===== src/rtl/seg_scan_pkg.sv =====
// Shared constants for the multiplexed seven-segment scan driver.
// Optional decimal-point support is enabled with SEG_SCAN_DP_EN.
package seg_scan_pkg;

    localparam int IDX_W = 3;

    localparam logic [6:0] SEG_BLANK  = 7'h7F;
    localparam logic [7:0] AN_ALL_OFF = 8'hFF;

    // Active-high segments g..a; element 15 is listed first.
    localparam logic [15:0][6:0] SEG_LUT = {
        7'h71, 7'h79, 7'h5E, 7'h39,
        7'h7C, 7'h77, 7'h6F, 7'h7F,
        7'h07, 7'h7D, 7'h6D, 7'h66,
        7'h4F, 7'h5B, 7'h06, 7'h3F
    };

endpackage


===== src/rtl/seg_hex_lut.sv =====
// Hex nibble to active-high seven-segment pattern (g..a).
// Purely combinational.
module seg_hex_lut
    import seg_scan_pkg::*;
(
    input  logic [3:0] nib,
    output logic [6:0] seg
);

    assign seg = SEG_LUT[nib];

endmodule


===== src/rtl/seg_scan_driver.sv =====
// Double-buffered 8-digit common-anode seven-segment scan driver.
// Define SEG_SCAN_DP_EN to add per-digit decimal points (dp / dp_n).
module seg_scan_driver
    import seg_scan_pkg::*;
#(
    parameter int CLK_DIV    = 50000,
    parameter int NUM_DIGITS = 8
) (
    input  logic        clk,
    input  logic        rst,
    input  logic [31:0] data,
    input  logic [7:0]  dig_en,
    input  logic        load,
`ifdef SEG_SCAN_DP_EN
    input  logic [7:0]  dp,
`endif
    output logic [7:0]  an_n,
    output logic [6:0]  seg_n,
`ifdef SEG_SCAN_DP_EN
    output logic        dp_n,
`endif
    output logic        frame_done
);

    localparam int PS_W = (CLK_DIV > 1) ? $clog2(CLK_DIV) : 1;
    localparam logic [PS_W-1:0]  PS_MAX  = PS_W'(CLK_DIV - 1);
    localparam logic [IDX_W-1:0] IDX_MAX = IDX_W'(NUM_DIGITS - 1);

    logic [PS_W-1:0]  ps;
    logic [IDX_W-1:0] idx;
    logic             tick;
    logic             boundary;

    logic [31:0] act_data;
    logic [7:0]  act_mask;
    logic [31:0] pend_data;
    logic [7:0]  pend_mask;
    logic        pend;

    logic [3:0] cur_nib;
    logic       cur_en;
    logic [6:0] cur_seg;

    assign tick     = (ps == PS_MAX);
    assign boundary = tick && (idx == IDX_MAX);

    always_ff @(posedge clk or posedge rst) begin
        if (rst) begin
            ps  <= '0;
            idx <= '0;
        end else if (tick) begin
            ps  <= '0;
            idx <= (idx == IDX_MAX) ? '0 : idx + 1'b1;
        end else begin
            ps  <= ps + 1'b1;
        end
    end

    // A load on the boundary bypasses the pending slot entirely.
    always_ff @(posedge clk or posedge rst) begin
        if (rst) begin
            act_data  <= '0;
            act_mask  <= '0;
            pend_data <= '0;
            pend_mask <= '0;
            pend      <= 1'b0;
        end else if (boundary && load) begin
            act_data  <= data;
            act_mask  <= dig_en;
            pend      <= 1'b0;
        end else if (boundary && pend) begin
            act_data  <= pend_data;
            act_mask  <= pend_mask;
            pend      <= 1'b0;
        end else if (load) begin
            pend_data <= data;
            pend_mask <= dig_en;
            pend      <= 1'b1;
        end
    end

    assign cur_nib = act_data[{idx, 2'b00} +: 4];
    assign cur_en  = act_mask[idx];

    seg_hex_lut u_lut (
        .nib (cur_nib),
        .seg (cur_seg)
    );

    always_ff @(posedge clk or posedge rst) begin
        if (rst) begin
            an_n       <= AN_ALL_OFF;
            seg_n      <= SEG_BLANK;
            frame_done <= 1'b0;
        end else begin
            an_n       <= cur_en ? ~(8'b1 << idx) : AN_ALL_OFF;
            seg_n      <= cur_en ? ~cur_seg : SEG_BLANK;
            frame_done <= boundary;
        end
    end

`ifdef SEG_SCAN_DP_EN
    logic [7:0] act_dp;
    logic [7:0] pend_dp;

    // Mirrors the data/mask buffering so dp always matches its digit.
    always_ff @(posedge clk or posedge rst) begin
        if (rst) begin
            act_dp  <= '0;
            pend_dp <= '0;
        end else if (boundary && load) begin
            act_dp  <= dp;
        end else if (boundary && pend) begin
            act_dp  <= pend_dp;
        end else if (load) begin
            pend_dp <= dp;
        end
    end

    always_ff @(posedge clk or posedge rst) begin
        if (rst) begin
            dp_n <= 1'b1;
        end else begin
            dp_n <= ~(act_dp[idx] & cur_en);
        end
    end
`endif

endmodule

===== config.mk =====
export PLATFORM = asap7
export DESIGN_NAME = seg_scan_driver
export DESIGN_NICKNAME = d
export VERILOG_FILES = /design/src/rtl/seg_scan_pkg.sv /design/src/rtl/seg_hex_lut.sv /design/src/rtl/seg_scan_driver.sv
export SDC_FILE = /design/constraint.sdc
export NUM_CORES = 1
export LEC_CHECK = 0
export ABC_AREA = 1
export BUFFER_PORTS_ARGS = -buffer_cell BUFx2_ASAP7_75t_R
export CAP_MARGIN = 20
export CORE_ASPECT_RATIO = 1.75
export CORE_MARGIN = 1.5
export CORE_UTILIZATION = 45
export CORNER = TC
export DETAILED_ROUTE_END_ITERATION = 6
export PLACE_DENSITY = 0.65
export SKIP_LAST_GASP = 1
export SLEW_MARGIN = 10
export SYNTH_ARGS = -nofsm -noshare
export SYNTH_HDL_FRONTEND = slang
export SYNTH_SLANG_ARGS = --single-unit

===== constraint.sdc =====
# times in ps, capacitances in fF
create_clock -name clk -period 450 [get_ports clk]
set_input_delay 22.5 -clock clk [delete_from_list [all_inputs] [get_ports clk]]
set_output_delay 22.5 -clock clk [all_outputs]
set_load 2 [all_outputs]

===== asap7_excerpts/config.mk =====
# Some lines of asap7/config.mk
# A value set with ?= is a default, which the design's own settings replace.
export DONT_USE_CELLS          = *x1p*_ASAP7* *xp*_ASAP7*
export DONT_USE_CELLS          += SDF* ICG*
export IO_PLACER_H             ?= M4
export IO_PLACER_V             ?= M5
export MIN_ROUTING_LAYER       ?= M2
export MIN_CLK_ROUTING_LAYER   ?= M4
export MAX_ROUTING_LAYER       ?= M7

===== asap7_excerpts/tech.lef =====
# Some lines of asap7/lef/asap7_tech_1x_201209.lef
LAYER M1
  TYPE ROUTING ;
  DIRECTION VERTICAL ;
  PITCH 0.036 ;
  WIDTH 0.018 ;
END M1
LAYER M2
  TYPE ROUTING ;
  DIRECTION HORIZONTAL ;
  WIDTH 0.018 ;
  PITCH 0.045 0.036 ;
END M2
LAYER M3
  TYPE ROUTING ;
  DIRECTION VERTICAL ;
  PITCH 0.036 ;
  WIDTH 0.018 ;
END M3
LAYER M4
  TYPE ROUTING ;
  DIRECTION HORIZONTAL ;
  PITCH 0.048 ;
  WIDTH 0.024 ;
END M4
LAYER M5
  TYPE ROUTING ;
  DIRECTION VERTICAL ;
  PITCH 0.048 ;
  WIDTH 0.024 ;
END M5
LAYER M6
  TYPE ROUTING ;
  DIRECTION HORIZONTAL ;
  PITCH 0.064 ;
  WIDTH 0.032 ;
END M6
LAYER M7
  TYPE ROUTING ;
  DIRECTION VERTICAL ;
  PITCH 0.064 ;
  WIDTH 0.032 ;
  TYPE ROUTING ;
  DIRECTION VERTICAL ;
END M7
# Some lines of asap7/lef/asap7sc7p5t_28_R_1x_220121a.lef
SITE asap7sc7p5t
  CLASS CORE ;
  SIZE 0.054 BY 0.270 ;
END asap7sc7p5t

===== asap7_excerpts/setRC.tcl =====
# Some lines of asap7/setRC.tcl
# kohm/um and fF/um, for estimates until the routed wires are extracted.
set_layer_rc -layer M2 -resistance 4.62311E-02 -capacitance 1.84542E-01
set_layer_rc -layer M3 -resistance 3.63251E-02 -capacitance 1.53955E-01
set_layer_rc -layer M4 -resistance 2.03083E-02 -capacitance 1.89434E-01
set_layer_rc -layer M5 -resistance 1.93005E-02 -capacitance 1.71593E-01
set_layer_rc -layer M6 -resistance 1.18619E-02 -capacitance 1.76146E-01
set_layer_rc -layer M7 -resistance 1.25311E-02 -capacitance 1.47030E-01
set_wire_rc -signal -resistance 3.23151E-02 -capacitance 1.73323E-01
set_wire_rc -clock -resistance 5.13971E-02 -capacitance 1.44549E-01

===== asap7_excerpts/cells.lib =====
/* An excerpt, not the whole library; the values are those that the flow read. Cells: for some kinds
   of gate, the type with the most total area after synthesis of run 1. It also covers part of the
   worst setup path after layout of run 1. Some of that path's arcs have their delay table, with
   only the index points near the path's slews and loads. Of an arc's conditions, only those that
   set its delay on the path are kept. Further tables are examples, with their first few index
   points only. All files have the units and conditions of the first. Everything else is left out.
   */
/* asap7/lib/NLDM/asap7sc7p5t_AO_RVT_TT_nldm_211120.lib.gz */
library (asap7sc7p5t_AO_RVT_TT_nldm_211120) {
  delay_model : table_lookup;
  capacitive_load_unit (1,ff);
  leakage_power_unit : "1pW";
  time_unit : "1ps";
  voltage_unit : "1V";
  nom_temperature : 25;
  nom_voltage : 0.7;
  operating_conditions (PVT_0P7V_25C) {
    process : 1;
    temperature : 25;
    voltage : 0.7;
  }
  lu_table_template (delay_template_7x7_x1) {
    variable_1 : input_net_transition;
    variable_2 : total_output_net_capacitance;
  }
  cell (AO21x1_ASAP7_75t_R) {
    area : 0.08748;
    pin (Y) {
      direction : output;
      function : "(A1 * A2) + (B)";
      timing () {
        related_pin : "A1";
        timing_sense : positive_unate;
        timing_type : combinational;
        cell_fall (delay_template_7x7_x1) {
          index_1 ("80, 160, 320");
          index_2 ("0.72, 1.44, 2.88");
          values ( \
            "37.4254, 40.6912, 46.1233", \
            "47.9508, 51.4268, 57.055", \
            "62.997, 66.9094, 72.9047" \
          );
        }
      }
    }
    pin (A1) {
      direction : input;
      capacitance : 0.556025;
    }
    pin (A2) {
      direction : input;
      capacitance : 0.57002;
    }
    pin (B) {
      direction : input;
      capacitance : 0.570737;
    }
  }
  cell (AOI21x1_ASAP7_75t_R) {
    area : 0.11664;
    leakage_power () {
      value : 126.959;
    }
    pin (Y) {
      direction : output;
      function : "(!A1 * !B) + (!A2 * !B)";
    }
    pin (A1) {
      direction : input;
      capacitance : 1.11252;
    }
    pin (A2) {
      direction : input;
      capacitance : 0.963289;
    }
    pin (B) {
      direction : input;
      capacitance : 1.13437;
    }
  }
}
/* asap7/lib/NLDM/asap7sc7p5t_INVBUF_RVT_TT_nldm_220122.lib.gz */
library (asap7sc7p5t_INVBUF_RVT_TT_nldm_211120) {
  lu_table_template (delay_template_7x7_x1) {
    variable_1 : input_net_transition;
    variable_2 : total_output_net_capacitance;
  }
  cell (BUFx10_ASAP7_75t_R) {
    area : 0.20412;
    pin (Y) {
      direction : output;
      function : "A";
      timing () {
        related_pin : "A";
        timing_sense : positive_unate;
        timing_type : combinational;
        cell_fall (delay_template_7x7_x1) {
          index_1 ("20, 40, 80");
          index_2 ("46.08, 92.16");
          values ( \
            "43.5095, 59.3371", \
            "50.4936, 66.3514", \
            "61.8474, 77.7196" \
          );
        }
      }
    }
    pin (A) {
      direction : input;
      capacitance : 1.20694;
    }
  }
}
/* asap7/lib/NLDM/asap7sc7p5t_OA_RVT_TT_nldm_211120.lib.gz */
library (asap7sc7p5t_OA_RVT_TT_nldm_211120) {
  lu_table_template (delay_template_7x7_x1) {
    variable_1 : input_net_transition;
    variable_2 : total_output_net_capacitance;
  }
  cell (OAI21x1_ASAP7_75t_R) {
    area : 0.11664;
    leakage_power () {
      value : 140.085;
    }
    pin (Y) {
      direction : output;
      function : "(!A1 * !A2) + (!B)";
      timing () {
        related_pin : "B";
        timing_sense : negative_unate;
        timing_type : combinational;
        when : "(!A1 * A2)";
        cell_rise (delay_template_7x7_x1) {
          index_1 ("5, 10, 20");
          index_2 ("0.72, 1.44, 2.88");
          values ( \
            "5.88369, 7.38164, 10.3578", \
            "7.60253, 9.22537, 12.1412", \
            "10.0604, 12.2765, 15.8883" \
          );
        }
      }
    }
    pin (A1) {
      direction : input;
      capacitance : 1.1124;
    }
    pin (A2) {
      direction : input;
      capacitance : 0.952497;
    }
    pin (B) {
      direction : input;
      capacitance : 1.25069;
    }
  }
}
/* asap7/lib/NLDM/asap7sc7p5t_SEQ_RVT_TT_nldm_220123.lib */
library (asap7sc7p5t_SEQ_RVT_TT_nldm_220123) {
  power_lut_template (passive_power_template_7x1) {
    variable_1 : input_transition_time;
  }
  cell (DFFASRHQNx1_ASAP7_75t_R) {
    area : 0.37908;
    leakage_power () {
      value : 288.555;
    }
    pin (QN) {
      direction : output;
      function : "IQN";
    }
    pin (CLK) {
      direction : input;
      capacitance : 0.462899;
      internal_power () {
        when : "(!D * !RESETN * !SETN * !QN)";
        rise_power (passive_power_template_7x1) {
          index_1 ("5, 10, 20");
          values ( \
            "0.267014, 0.264108, 0.259228" \
          );
        }
      }
    }
    pin (D) {
      direction : input;
      capacitance : 0.561679;
    }
    pin (RESETN) {
      direction : input;
      capacitance : 0.73979;
    }
    pin (SETN) {
      direction : input;
      capacitance : 1.07945;
    }
    ff (IQN,IQNN) {
      clear : "!SETN";
      clocked_on : "CLK";
      next_state : "!D";
      preset : "!RESETN";
    }
  }
}
/* asap7/lib/NLDM/asap7sc7p5t_SIMPLE_RVT_TT_nldm_211120.lib.gz */
library (asap7sc7p5t_SIMPLE_RVT_TT_nldm_211120) {
  lu_table_template (delay_template_7x7_x1) {
    variable_1 : input_net_transition;
    variable_2 : total_output_net_capacitance;
  }
  cell (NAND2x1_ASAP7_75t_R) {
    area : 0.08748;
    pin (Y) {
      direction : output;
      function : "(!A) + (!B)";
      timing () {
        related_pin : "B";
        timing_sense : negative_unate;
        timing_type : combinational;
        cell_rise (delay_template_7x7_x1) {
          index_1 ("20, 40, 80");
          index_2 ("1.44, 2.88, 5.76");
          values ( \
            "16.7799, 22.6515, 34.1504", \
            "22.5123, 29.8862, 41.8162", \
            "30.6965, 40.686, 55.8825" \
          );
        }
      }
    }
    pin (A) {
      direction : input;
      capacitance : 0.990183;
    }
    pin (B) {
      direction : input;
      capacitance : 0.990331;
    }
  }
  cell (NAND3x1_ASAP7_75t_R) {
    area : 0.16038;
    leakage_power () {
      value : 116.986;
    }
    pin (Y) {
      direction : output;
      function : "(!A) + (!B) + (!C)";
    }
    pin (A) {
      direction : input;
      capacitance : 1.29358;
    }
    pin (B) {
      direction : input;
      capacitance : 1.26033;
    }
    pin (C) {
      direction : input;
      capacitance : 1.208;
    }
  }
  cell (NOR2x2_ASAP7_75t_R) {
    area : 0.1458;
    pin (Y) {
      direction : output;
      function : "(!A * !B)";
      timing () {
        related_pin : "B";
        timing_sense : negative_unate;
        timing_type : combinational;
        cell_fall (delay_template_7x7_x1) {
          index_1 ("40, 80, 160");
          index_2 ("2.88, 5.76, 11.52");
          values ( \
            "19.7415, 26.3428, 36.6075", \
            "26.1443, 35.2838, 48.8873", \
            "35.0518, 47.4939, 66.1956" \
          );
        }
      }
    }
    pin (A) {
      direction : input;
      capacitance : 1.93079;
    }
    pin (B) {
      direction : input;
      capacitance : 2.05083;
    }
  }
}

# [Cells and area after synthesis of run 1, for the excerpt's cell types]
[synth_cells_by_type] cell="DFFASRHQNx1" count=116 area_um2=43.973
[synth_cells_by_type] cell="AOI21x1" count=62 area_um2=7.232
[synth_cells_by_type] cell="OAI21x1" count=60 area_um2=6.998
[synth_cells_by_type] cell="NAND3x1" count=43 area_um2=6.896
[synth_cells_by_type] cell="NAND2x1" count=75 area_um2=6.561
[synth_cells_by_type] cell="AO21x1" count=50 area_um2=4.374
[synth_cells_by_type] cell="NOR2x2" count=6 area_um2=0.875
[synth_cells_by_type] cell="other types (27)" count=372 area_um2=30.049
[synth_cells_by_type] cell="all cells" count=784 area_um2=106.959

# [Cell delays on the worst setup path of the routed design of run 1]
# With extracted wires. A load is pins plus wire; the timer also models wire resistance, so a delay can differ from the table's value at that load.
[layout_path_start] path_type="register to register" launch_clock_arrival_ps=83.1
[layout_path_arcs] cell="DFFASRHQNx1" pins="CLK to QN" edges="rise to rise" wire_delay_in_ps=0.0 in_slew_ps=13.9 fanout=9 load_fF=11.37 arc_delay_ps=105.5 t_out_ps=188.6
[layout_path_arcs] cell="NOR2x2" pins="B to Y" edges="rise to fall" wire_delay_in_ps=0.7 in_slew_ps=113.7 fanout=8 load_fF=8.18 arc_delay_ps=46.6 t_out_ps=235.9
[layout_path_arcs] cell="NAND2x1" pins="B to Y" edges="fall to rise" wire_delay_in_ps=0.4 in_slew_ps=55.5 fanout=3 load_fF=3.86 arc_delay_ps=38.3 t_out_ps=274.6
[layout_path_arcs] cell="NOR2x2" pins="A to Y" edges="rise to fall" wire_delay_in_ps=0.6 in_slew_ps=47.8 fanout=3 load_fF=3.15 arc_delay_ps=23.9 t_out_ps=299.1
[layout_path_arcs] cell="BUFx10" pins="A to Y" edges="fall to fall" wire_delay_in_ps=0.2 in_slew_ps=24.3 fanout=54 load_fF=57.50 arc_delay_ps=35.5 t_out_ps=334.8
[layout_path_arcs] cell="AO21x1" pins="A1 to Y" edges="fall to fall" wire_delay_in_ps=32.9 in_slew_ps=111.5 fanout=1 load_fF=1.33 arc_delay_ps=44.3 t_out_ps=412.1
[layout_path_arcs] cell="OAI21x1" pins="B to Y" edges="fall to rise" wire_delay_in_ps=0.1 in_slew_ps=16.1 fanout=1 load_fF=0.82 arc_delay_ps=9.4 t_out_ps=421.6
[layout_path_end] arrival_ps=421.6 required_ps=512.3 path_slack_ps=90.6

==> run_results.csv, run 1 <==
group,metric,value,unit
floorplan,top_level_ports,59,
floorplan,die_width,14.7,um
critical_path,r2r_start,"idx[1]",
synthesis,synthesis.area_per_instance,0.136,um^2
pwr,power_switching,190,uW
detailed_routing,wirelength,1.95,mm
pwr,power-per-cell-area,5160,mW/mm^2
critical_path,endpoint_kind,"register",
synthesis,synth-warning-count,1,
layout,finish.instance_area,127,um^2
sta,finalClockSkew,5.07,ps
detailed_routing,detail_route.wirelength.m2,681,um
floorplan,core-area,235,um^2
synthesis,count_of_cell_types_in_the_netlist,34,
synthesis,synth_seq_area_share,41.1,%
placed_design,preCtsSetupSlack,102,ps
sta,maxSlewViolCount,0,
floorplan,chipHeight,23.4,um
pwr,total_power,658,uW
synthesis,synth_top_cells_by_area,"DFFASRHQNx1_ASAP7_75t_R, AOI21x1_ASAP7_75t_R, OAI21x1_ASAP7_75t_R, NAND3x1_ASAP7_75t_R, INVx1_ASAP7_75t_R",
sta,hold_viol,0,
detailed_routing,wl_m3,1.10,mm
clocking,clk_latency,84,ps
pwr,total_leakage_power,100,nW
synthesis,netlist.top_cell.by_area,"DFFASRHQNx1_ASAP7_75t_R",
critical_path,crit_path_max_fanout,54,
detailed_routing,num_vias,7047,
detailed_routing,detail_route.first_pass.iterations,2,
pwr,seqPwrFrac,37.8,%
critical_path,worst_r2r_endpoint,"act_data[21]",
sta,worst_slew_pin_slew,213,ps
placed_design,dpl.hpwl,1.40,mm
synthesis,area_of_the_mapped_netlist,107,um^2
pwr,switching_share,28.8,%
global_route,via_count_of_the_first_global_routing_pass,6773,
placed_design,globalplace.congestion,0.554,
clocking,clock-root-buffer,"BUFx4_ASAP7_75t_R",
sta,worst_slack,90.6,ps
synthesis,synth_top_area_share,41.1,%
global_route,overflow_left_after_global_routing,0,
critical_path,reg2reg_depth,6,
detailed_routing,post-route-drc-count,0,
sta,clock.fmax,2780,MHz
detailed_routing,vias_per_cell,5.92,
clocking,ctsLongestPathBuffers,2,
sta,final.min_clock_period,359,ps
clocking,clock_tree.htree_level_count,4,
detailed_routing,drt-wirelength-per-cell,1.63,um
layout,sequential_cell_area,44.0,um^2
layout,layout.core_utilization,54.2,%
detailed_routing,drt-initial-drc-count,178,
worst_hold_path,holdCritPathClass,"in2reg",
clocking,clock_tree_from_tritoncts,"done",
floorplan,row_count,75,
synthesis,syn-instance-count,784,
clocking,clock_pin_slew_on_the_worst_setup_and_hold_paths,14,ps
layout,num-nets-final,1071,
layout,n_antenna_cell,0,
global_route,first_pass_grt_wire_length,3.22,mm
critical_path,rrSetupSlack,91,ps
floorplan,start_util,45.5,%
critical_path,worst_path_arrival,422,ps
detailed_routing,route.antenna.remaining_nets,0,
layout,area_delta_synth_final,19.2,%
clocking,cts-resized-gates,0,
pwr,ir_worst_vdd,2120,uV
critical_path,timing.critical_path.required,512,ps
pwr,p_int,468,uW
worst_hold_path,endpoint_of_the_worst_hold_timing_path,"pend_data[27]",
sta,final_min_period_over_clock_period,79.9,%
worst_hold_path,timing.hold.worst_path_depth,5,
synthesis,synth.ff_latch_count,116,
global_route,track_usage,7.26,%
layout,filler_cell_count,1333,
global_route,grt_max_degree,57,
critical_path,critical_path_class,"reg2reg",
sta,total_neg_setup_slack,0,ps
sta,rsz0062_at_grt,"no",
layout,multi_input_area,50.1,um^2
worst_hold_path,hp-start,"data[27]",
sta,worst_slew_margin_rel,33.3,%
pwr,share_comb_of_total_power,12.9,%
clocking,cts.sink_count,116,
placed_design,port-buffer-count,58,
clocking,tritoncts.num_buffers,17,
placed_design,placed_area,117,um^2
layout,drive_above_1_share,26.3,%
sta,setup_viol,0,
critical_path,cp_launch_point,"idx[1]",
floorplan,floorplan.die_area,343,um^2
flow_run,drv_cap,0,
outcome,outcome,"completed",
pwr,clock_power_share,49.3,%
detailed_routing,wl_m4,91,um
critical_path,crit_path_start_kind,"register",
[cells in the final DEF, fill, tap and decap left out, types with 3 or more instances in the layout]
cell type and instances:
OR3x1_ASAP7_75t_R 4, AOI22x1_ASAP7_75t_R 6, TIEHIx1_ASAP7_75t_R 116, AND4x1_ASAP7_75t_R 3, AO21x2_ASAP7_75t_R 40, BUFx2_ASAP7_75t_R 139
AND2x2_ASAP7_75t_R 4, INVx3_ASAP7_75t_R 8, BUFx10_ASAP7_75t_R 17, OA21x2_ASAP7_75t_R 9, INVx4_ASAP7_75t_R 6, INVx2_ASAP7_75t_R 4
BUFx6f_ASAP7_75t_R 4, OAI21x1_ASAP7_75t_R 60, NAND3x1_ASAP7_75t_R 43, OR2x2_ASAP7_75t_R 3, NAND2x2_ASAP7_75t_R 3, AND3x1_ASAP7_75t_R 5
DFFASRHQNx1_ASAP7_75t_R 116, INVx1_ASAP7_75t_R 148, AO21x1_ASAP7_75t_R 50, NOR2x1_ASAP7_75t_R 75, NOR2x2_ASAP7_75t_R 6, XOR2x2_ASAP7_75t_R 9
NAND2x1_ASAP7_75t_R 75, AO22x1_ASAP7_75t_R 4, BUFx8_ASAP7_75t_R 3, BUFx3_ASAP7_75t_R 12, AOI21x1_ASAP7_75t_R 62
[power by group through the flow]
stage          Sequential (mW)  Clock, mW  Combinational, mW
5_1_grt                  0.249      0.341             0.0903
6_report                 0.249      0.324             0.0848
4_1_cts                  0.249      0.330             0.0849
3_3_place_gp             0.254          0             0.0726
2_1_floorplan            0.254          0             0.0628
3_5_place_dp             0.254          0             0.0729
[Yosys cell counts]
library cell / number
NOR2x1_ASAP7_75t_R: 75
AND4x1_ASAP7_75t_R: 3
AND2x4_ASAP7_75t_R: 1
AOI21x1_ASAP7_75t_R: 62
NAND3x1_ASAP7_75t_R: 43
OA21x2_ASAP7_75t_R: 9
AND3x4_ASAP7_75t_R: 1
OAI21x1_ASAP7_75t_R: 60
AND3x1_ASAP7_75t_R: 5
NOR2x2_ASAP7_75t_R: 6
BUFx2_ASAP7_75t_R: 17
DFFASRHQNx1_ASAP7_75t_R: 116
AND2x2_ASAP7_75t_R: 4
OR2x2_ASAP7_75t_R: 3
AO22x1_ASAP7_75t_R: 4
BUFx3_ASAP7_75t_R: 6
INVx4_ASAP7_75t_R: 1
AO21x2_ASAP7_75t_R: 40
NAND2x1_ASAP7_75t_R: 75
BUFx5_ASAP7_75t_R: 1
NAND3x2_ASAP7_75t_R: 1
BUFx6f_ASAP7_75t_R: 12
INVx1_ASAP7_75t_R: 150
AO21x1_ASAP7_75t_R: 50
BUFx12f_ASAP7_75t_R: 7
XOR2x2_ASAP7_75t_R: 9
OR3x1_ASAP7_75t_R: 4
AOI22x1_ASAP7_75t_R: 6
NAND2x2_ASAP7_75t_R: 3
BUFx4_ASAP7_75t_R: 2
INVx3_ASAP7_75t_R: 2
INVx2_ASAP7_75t_R: 4
TIEHIx1_ASAP7_75t_R: 1
BUFx4f_ASAP7_75t_R: 1
[critical path: stages (launching register included)]
cell                     delay, ps
DFFASRHQNx1_ASAP7_75t_R        106
NOR2x2_ASAP7_75t_R              47
NAND2x1_ASAP7_75t_R             38
NOR2x2_ASAP7_75t_R              24
BUFx10_ASAP7_75t_R              36
AO21x1_ASAP7_75t_R              44
OAI21x1_ASAP7_75t_R              9
[per-layer routing]
layer	vias to the layer above	share of wire [%]	track usage [%]
M1	2830	-	-
M2	3953	35	14.3
M3	218	57	16.3
M4	46	4.7	1.46
M5	0	3.8	3.08
M6	0	0	0
M7	-	0	0
[cells by family after synthesis]
family / synth area share (%)
AO/OA/AOI/OAI: 23.4
AND/OR/NAND/NOR: 22.1
buffers and inverters: 12.0
flip-flops: 41.1
XOR/XNOR: 1.35
other: 0.0409
[flip-flops by register name, indices dropped and copies added, names as in the netlist]
name,cells
ps,16
seg_n,7
pend_data,32
act_mask,8
pend,1
act_data,32
an_n,8
frame_done,1
pend_mask,8
idx,3
[cell type report]
cell class                 instances  area share [%]
clock inverter                    11           0.744
inverter                         157            5.56
sequential                       116            34.5
tie                              116            3.98
timing repair buffer             156            9.39
multi-input combinational        464            39.3
clock buffer                      20            3.05
tap                              150            3.43
[worst max path at each step]
stage	to	slack, ps	cells after the start
global placement	seg_n[2]	105	7
global route	act_data[21]	87	6
CTS	seg_n[3]	104	8
floorplan	act_data[8]	151	10
finish	act_data[21]	91	6
detailed placement	seg_n[2]	102	7
[per-stage QoR]
stage / std cells / hold WS, ps
detailed placement: 1077 / 56.4
finish: 1190 / 5.16
global placement: 1077 / 55.5
CTS: 1190 / 1.95
global route: 1190 / 1.81
floorplan: 899 / 50.0
[repair_timing]
action,in CTS,in global routing
endpoints found under the hold margin,118,0
setup buffers,0,0
hold buffers,82,0
Power figures use the tool's default switching activity.
==> run 2: changes to the inputs <==
--- a/config.mk
+++ b/config.mk
@@ -5,7 +5,7 @@
 export SDC_FILE = /design/constraint.sdc
 export NUM_CORES = 1
 export LEC_CHECK = 0
-export ABC_AREA = 1
+export ABC_AREA = 0
 export BUFFER_PORTS_ARGS = -buffer_cell BUFx2_ASAP7_75t_R
 export CAP_MARGIN = 20
 export CORE_ASPECT_RATIO = 1.75
@@ -13,7 +13,7 @@
 export CORE_UTILIZATION = 45
 export CORNER = TC
 export DETAILED_ROUTE_END_ITERATION = 6
-export PLACE_DENSITY = 0.65
+export PLACE_DENSITY = 0.63
 export SKIP_LAST_GASP = 1
 export SLEW_MARGIN = 10
 export SYNTH_ARGS = -nofsm -noshare
==> constraint.sdc (replaced) <==
# times in ps, capacitances in fF
create_clock -name clk -period 357 [get_ports clk]
set_input_delay 17.85 -clock clk [delete_from_list [all_inputs] [get_ports clk]]
set_output_delay 17.85 -clock clk [all_outputs]
set_load 2 [all_outputs]
==> run_results.csv, run 2 <==
group,metric,value,unit
outcome,outcome,"completed",
synthesis,synth.ff_latch_count,116,
detailed_routing,drt-initial-drc-count,82,
layout,drive_above_1_share,39.0,%
placed_design,globalplace.congestion,0.559,
placed_design,port-buffer-count,58,
layout,num-nets-final,887,
floorplan,floorplan.die_area,280,um^2
sta,final.min_clock_period,352,ps
synthesis,synth-warning-count,1,
sta,worst_slew_pin_slew,190,ps
synthesis,synth.top_cells.by_count,"DFFASRHQNx1_ASAP7_75t_R, INVx1_ASAP7_75t_R, NAND2x1_ASAP7_75t_R",
critical_path,path_delay_family,"simple AND/OR/NAND/NOR gates",
critical_path,crit_path_max_fanout,27,
clocking,tritoncts.num_buffers,17,
synthesis,synthesis.area_per_instance,0.157,um^2
clocking,postCtsSetupBuffers,0,
clocking,clock-root-buffer,"BUFx4_ASAP7_75t_R",
critical_path,timing.critical_path.required,421,ps
detailed_routing,vias_per_cell,6.07,
sta,maxSlewViolCount,0,
floorplan,row_count,66,
detailed_routing,detail_route.wirelength.m2,573,um
synthesis,netlist.top_cell.by_area,"DFFASRHQNx1_ASAP7_75t_R",
synthesis,syn-instance-count,534,
critical_path,crit_path_cell_trace,"OR4x1 -> BUFx3 -> INVx1 -> AND5x2 -> OR2x2 -> BUFx6f -> OA21x2 -> BUFx2",
critical_path,critical_path_class,"reg2reg",
critical_path,crit_path_start_kind,"register",
clocking,clock_pin_slew_on_the_worst_setup_and_hold_paths,14,ps
detailed_routing,post-route-drc-count,0,
critical_path,endpoint_kind,"register",
critical_path,worst_path_max_delay_cell,"DFFASRHQNx1_ASAP7_75t_R",
worst_hold_path,holdCritPathClass,"in2async",
placed_design,dpl.hpwl,1.20,mm
critical_path,cp_launch_point,"ps[3]",
pwr,ir_worst_vdd,4000,uV
synthesis,synth_seq_area_share,52.4,%
layout,mostFrequentLayoutCells,"BUFx2_ASAP7_75t_R, DFFASRHQNx1_ASAP7_75t_R, TIEHIx1_ASAP7_75t_R, INVx1_ASAP7_75t_R, NAND2x1_ASAP7_75t_R",
layout,area_delta_synth_final,33.7,%
pwr,share_comb_of_total_power,11.4,%
pwr,total_leakage_power,85.9,nW
global_route,grt_max_degree,52,
sta,worst_slack,5.16,ps
synthesis,synth_top_area_share,52.4,%
pwr,p_int,671,uW
detailed_routing,wl_m3,947,um
sta,final_min_period_over_clock_period,98.6,%
floorplan,chipHeight,21.1,um
global_route,track_usage,7.51,%
clocking,clk_latency,84,ps
synthesis,synth_top_cells_by_area,"DFFASRHQNx1_ASAP7_75t_R, AO22x1_ASAP7_75t_R, NAND2x1_ASAP7_75t_R, AOI22x1_ASAP7_75t_R, OA21x2_ASAP7_75t_R",
sta,hold_viol,0,
synthesis,count_of_cell_types_in_the_netlist,30,
placed_design,preCtsSetupSlack,18.7,ps
detailed_routing,drt-wirelength-per-cell,1.68,um
layout,layout.core_utilization,61.3,%
pwr,seqPwrFrac,35.8,%
clocking,cts.sink_count,116,
detailed_routing,detail_route.first_pass.iterations,4,
critical_path,r2r_start,"ps[3]",
sta,worst_slew_margin_rel,40.5,%
pwr,switching_share,24.3,%
detailed_routing,wl_m4,87,um
synthesis,area_of_the_mapped_netlist,83.9,um^2
clocking,clock_tree_from_tritoncts,"done",
critical_path,critical-path-max-stage-delay,63,ps
pwr,power_switching,215,uW
sta,finalClockSkew,5.42,ps
clocking,clock_tree.htree_level_count,4,
floorplan,die_width,13.3,um
pwr,clock_power_share,52.7,%
critical_path,worst_path_arrival,415,ps
detailed_routing,wirelength,1.66,mm
sta,hold-worst-slack,3.17,ps
detailed_routing,num_vias,6004,
layout,reg_top3,"act_data: 32 flops, pend_data: 32 flops, ps: 16 flops",
floorplan,top_level_ports,59,
floorplan,start_util,45.9,%
global_route,first_pass_grt_wire_length,2.75,mm
floorplan,core-area,183,um^2
flow_run,drv_cap,0,
layout,n_antenna_cell,0,
clocking,ctsLongestPathBuffers,2,
critical_path,cp.buffers_inverters,4,
layout,most_common_cell_after_layout_fill_and_taps_aside,"BUFx2_ASAP7_75t_R",
sta,rsz0062_at_grt,"no",
pwr,power-per-cell-area,7910,mW/mm^2
sta,clock.fmax,2840,MHz
detailed_routing,route.antenna.remaining_nets,0,
sta,setup_viol,0,
global_route,overflow_left_after_global_routing,0,
synthesis,dominantRegCellSynth,"DFFASRHQNx1_ASAP7_75t_R",
synthesis,synth.most_common_cell,"DFFASRHQNx1_ASAP7_75t_R",
global_route,via_count_of_the_first_global_routing_pass,5849,
synthesis,synthArstFlopShare,100,%
run 2: tightest hold or removal path, cell delays in order:
cell	delay, ps
BUFx2_ASAP7_75t_R	15
BUFx2_ASAP7_75t_R	17
BUFx2_ASAP7_75t_R	19
INVx3_ASAP7_75t_R	48
run 2: layout make-up:
class                      count  area, um^2
clock buffer                  28        5.37
clock inverter                 4       0.306
fill                         941        70.7
inverter                      80        3.53
multi-input combinational    303        34.0
sequential                   116        44.0
tap                          132        3.85
tie                          116        5.07
timing repair buffer         210        16.0
run 2: power by group through the flow:
stage / Clock [mW] / Sequential, mW / Combinational [mW]
4_1_cts: 0.472 / 0.318 / 0.101
3_5_place_dp: 0 / 0.324 / 0.0728
2_1_floorplan: 0 / 0.324 / 0.0569
3_3_place_gp: 0 / 0.324 / 0.0720
6_report: 0.467 / 0.318 / 0.101
5_1_grt: 0.485 / 0.318 / 0.108
run 2: metrics by stage:
stage | power, mW | setup TNS [ps] | area (um^2) | instances
floorplan | 0.380 | -23.5 | 88.9 | 649
global placement | 0.396 | 0 | 97.2 | 832
detailed placement | 0.397 | 0 | 97.2 | 832
CTS | 0.891 | 0 | 112 | 989
global route | 0.911 | 0 | 112 | 989
finish | 0.887 | 0 | 112 | 989
run 2: layer usage:
| metal | vias up | GRT usage (%) | share of wire (%) |
|---|---|---|---|
| M7 | - | 0 | 0 |
| M6 | 0 | 0 | 0 |
| M5 | 0 | 2.55 | 3.4 |
| M4 | 50 | 2.30 | 5.2 |
| M3 | 239 | 17.2 | 57 |
| M2 | 3381 | 14.2 | 34 |
| M1 | 2334 | - | - |
run 2: path summary, 6_finish.rpt:
check | slack, ps | cells past startpoint | endpoint
setup reg to reg | 5 | 8 | pend_data[5]
max in group asynchronous | 222 | 5 | pend_data[19]
hold reg to reg | 56 | 1 | act_data[17]
setup / recovery | 5 | 8 | pend_data[5]
hold / removal | 3 | 4 | ps[1]
min in group clk | 9 | 6 | act_data[31]
run 2: cell families after synthesis:
logic type,Yosys count,synth area share [%]
fa+ha+maj,1,0.156
simple gates,121,12.9
xor+xnor,12,2.30
flops,116,52.4
buf+inv,114,7.13
compound gates,169,25.0
other cells,1,0.0522
run 2: timing repair:
| action | in CTS | in global routing |
|---|---|---|
| setup endpoints to repair | 0 | 17 |
| resized for setup | 0 | 2 |
| endpoints found under the hold margin | 123 | 0 |
| hold buffers | 125 | 0 |
==> run 3: changes to the inputs <==
==> constraint.sdc (replaced) <==
# times in ps, capacitances in fF
create_clock -name clk -period 357 [get_ports clk]
set_input_delay 71.4 -clock clk [delete_from_list [all_inputs] [get_ports clk]]
set_output_delay 71.4 -clock clk [all_outputs]
set_load 2 [all_outputs]
==> run_results.csv, run 3 (same netlist as run 2, synthesis figures left out) <==
group,metric,value,unit
worst_hold_path,hp-start,"data[6]",
clocking,clock_pin_slew_on_the_worst_setup_and_hold_paths,14,ps
sta,worst_slew_pin_slew,123,ps
placed_design,port-buffer-count,58,
layout,drive_above_1_share,28.2,%
placed_design,preCtsSetupSlack,20.5,ps
floorplan,chipHeight,21.1,um
layout,multi_input_area,33.9,um^2
layout,filler_cell_count,963,
sta,setup_viol,0,
layout,num-nets-final,761,
placed_design,globalplace.congestion,0.549,
sta,maxSlewViolCount,0,
clocking,cts.hold.buffers_added,0,
critical_path,endpoint_kind,"register",
clocking,cts-resized-gates,0,
global_route,via_count_of_the_first_global_routing_pass,5212,
sta,finalClockSkew,8.55,ps
clocking,tritoncts.num_buffers,17,
floorplan,top_level_ports,59,
pwr,total_power,820,uW
clocking,clk_latency,87,ps
layout,mostFrequentLayoutCells,"DFFASRHQNx1_ASAP7_75t_R, TIEHIx1_ASAP7_75t_R, INVx1_ASAP7_75t_R, BUFx2_ASAP7_75t_R, NAND2x1_ASAP7_75t_R",
outcome,outcome,"completed",
global_route,overflow_left_after_global_routing,0,
detailed_routing,route.antenna.remaining_nets,0,
floorplan,floorplan.die_area,280,um^2
sta,clock.fmax,2940,MHz
pwr,total_leakage_power,76.1,nW
layout,n_antenna_cell,0,
detailed_routing,num_vias,5422,
detailed_routing,drt-initial-drc-count,64,
clocking,clock_tree_from_tritoncts,"done",
floorplan,start_util,45.9,%
sta,worst_slew_margin_rel,61.5,%
sta,final.min_clock_period,340,ps
clocking,clock-root-buffer,"BUFx4_ASAP7_75t_R",
detailed_routing,drt-wirelength-per-cell,1.82,um
floorplan,row_count,66,
critical_path,critical_path_class,"reg2reg",
clocking,ctsLongestPathBuffers,2,
detailed_routing,vias_per_cell,6.29,
placed_design,dpl.hpwl,1.19,mm
global_route,track_usage,7.12,%
critical_path,r2r_start,"ps[3]",
worst_hold_path,holdCritPathClass,"in2reg",
pwr,ir_worst_vdd,3470,uV
detailed_routing,detail_route.wirelength.m2,551,um
detailed_routing,post-route-drc-count,0,
critical_path,timing.critical_path.required,420,ps
critical_path,rrSetupSlack,17,ps
sta,total_neg_setup_slack,0,ps
floorplan,die_width,13.3,um
layout,area_delta_synth_final,21.9,%
critical_path,reg2reg_depth,7,
detailed_routing,detail_route.first_pass.iterations,2,
detailed_routing,wl_m3,853,um
critical_path,worst_r2r_endpoint,"ps[15]",
flow_run,drv_cap,0,
global_route,grt_max_degree,49,
critical_path,crit_path_start_kind,"register",
detailed_routing,wirelength,1.57,mm
critical_path,crit_path_max_fanout,2,
pwr,power-per-cell-area,8020,mW/mm^2
sta,hold_viol,0,
worst_hold_path,endpoint_of_the_worst_hold_timing_path,"pend_data[6]",
sta,rsz0062_at_grt,"no",
global_route,first_pass_grt_wire_length,2.58,mm
worst_hold_path,timing.hold.worst_path_depth,2,
sta,worst_slack,16.7,ps
critical_path,worst_path_arrival,403,ps
layout,reg_top3,"act_data: 32 flops, pend_data: 32 flops, ps: 16 flops",
clocking,clock_tree.htree_level_count,4,
floorplan,core-area,183,um^2
layout,sequential_cell_area,44.0,um^2
clocking,cts.sink_count,116,
sta,final_min_period_over_clock_period,95.3,%
clocking,postCtsSetupBuffers,0,
detailed_routing,wl_m4,99,um
[run 3: worst max-delay path by stage]
stage / start / to / slack [ps] / depth (start not counted)
detailed placement: ps[3] / ps[15] / 20 / 7
finish: ps[3] / ps[15] / 17 / 7
global route: ps[3] / ps[15] / 8 / 7
floorplan: ps[0] / ps[15] / -23 / 7
global placement: ps[3] / ps[15] / 24 / 7
CTS: ps[3] / ps[15] / 16 / 7
[run 3: final cells by class]
| type | count | area share [%] |
|---|---|---|
| flip-flops and latches | 116 | 43.0 |
| multi-input cells | 303 | 33.1 |
| repair buffers | 84 | 6.65 |
| tie cells | 116 | 4.96 |
| clock buffers | 25 | 4.58 |
| well taps | 132 | 3.77 |
| inverters | 80 | 3.45 |
| clock inverters | 6 | 0.456 |
[run 3: through the flow]
stage / instances / hold slack [ps] / instance area (um^2) / utilization (%)
floorplan: 649 / 54.4 / 88.9 / -
CTS: 862 / 8.70 / 102 / 55.9
global route: 862 / 3.79 / 102 / 55.9
detailed placement: 831 / 57.8 / 97.1 / 53.1
finish: 862 / 9.80 / 102 / 55.9
global placement: 831 / 56.8 / 97.1 / 53.1
[run 3: per-layer routing]
metal	track usage, %	share of wire [%]	vias up
M7	0	0	-
M5	2.90	4.3	0
M4	2.51	6.3	46
M2	13.8	35	3075
M6	0	0	0
M3	15.4	54	220
M1	-	-	2081
[run 3: where the power goes]
group          switching [mW]  internal, mW
combinational          0.0416        0.0310
sequential            0.00816         0.309
clock                   0.157         0.273
total                   0.207         0.613
[run 3: critical path: stages (launching register included)]
cell and delay (ps):
DFFASRHQNx1_ASAP7_75t_R 62, OR4x1_ASAP7_75t_R 46, OR5x1_ASAP7_75t_R 50, OR4x1_ASAP7_75t_R 43, OR3x1_ASAP7_75t_R 33, OR3x1_ASAP7_75t_R 33
XOR2x2_ASAP7_75t_R 34, AND2x2_ASAP7_75t_R 19
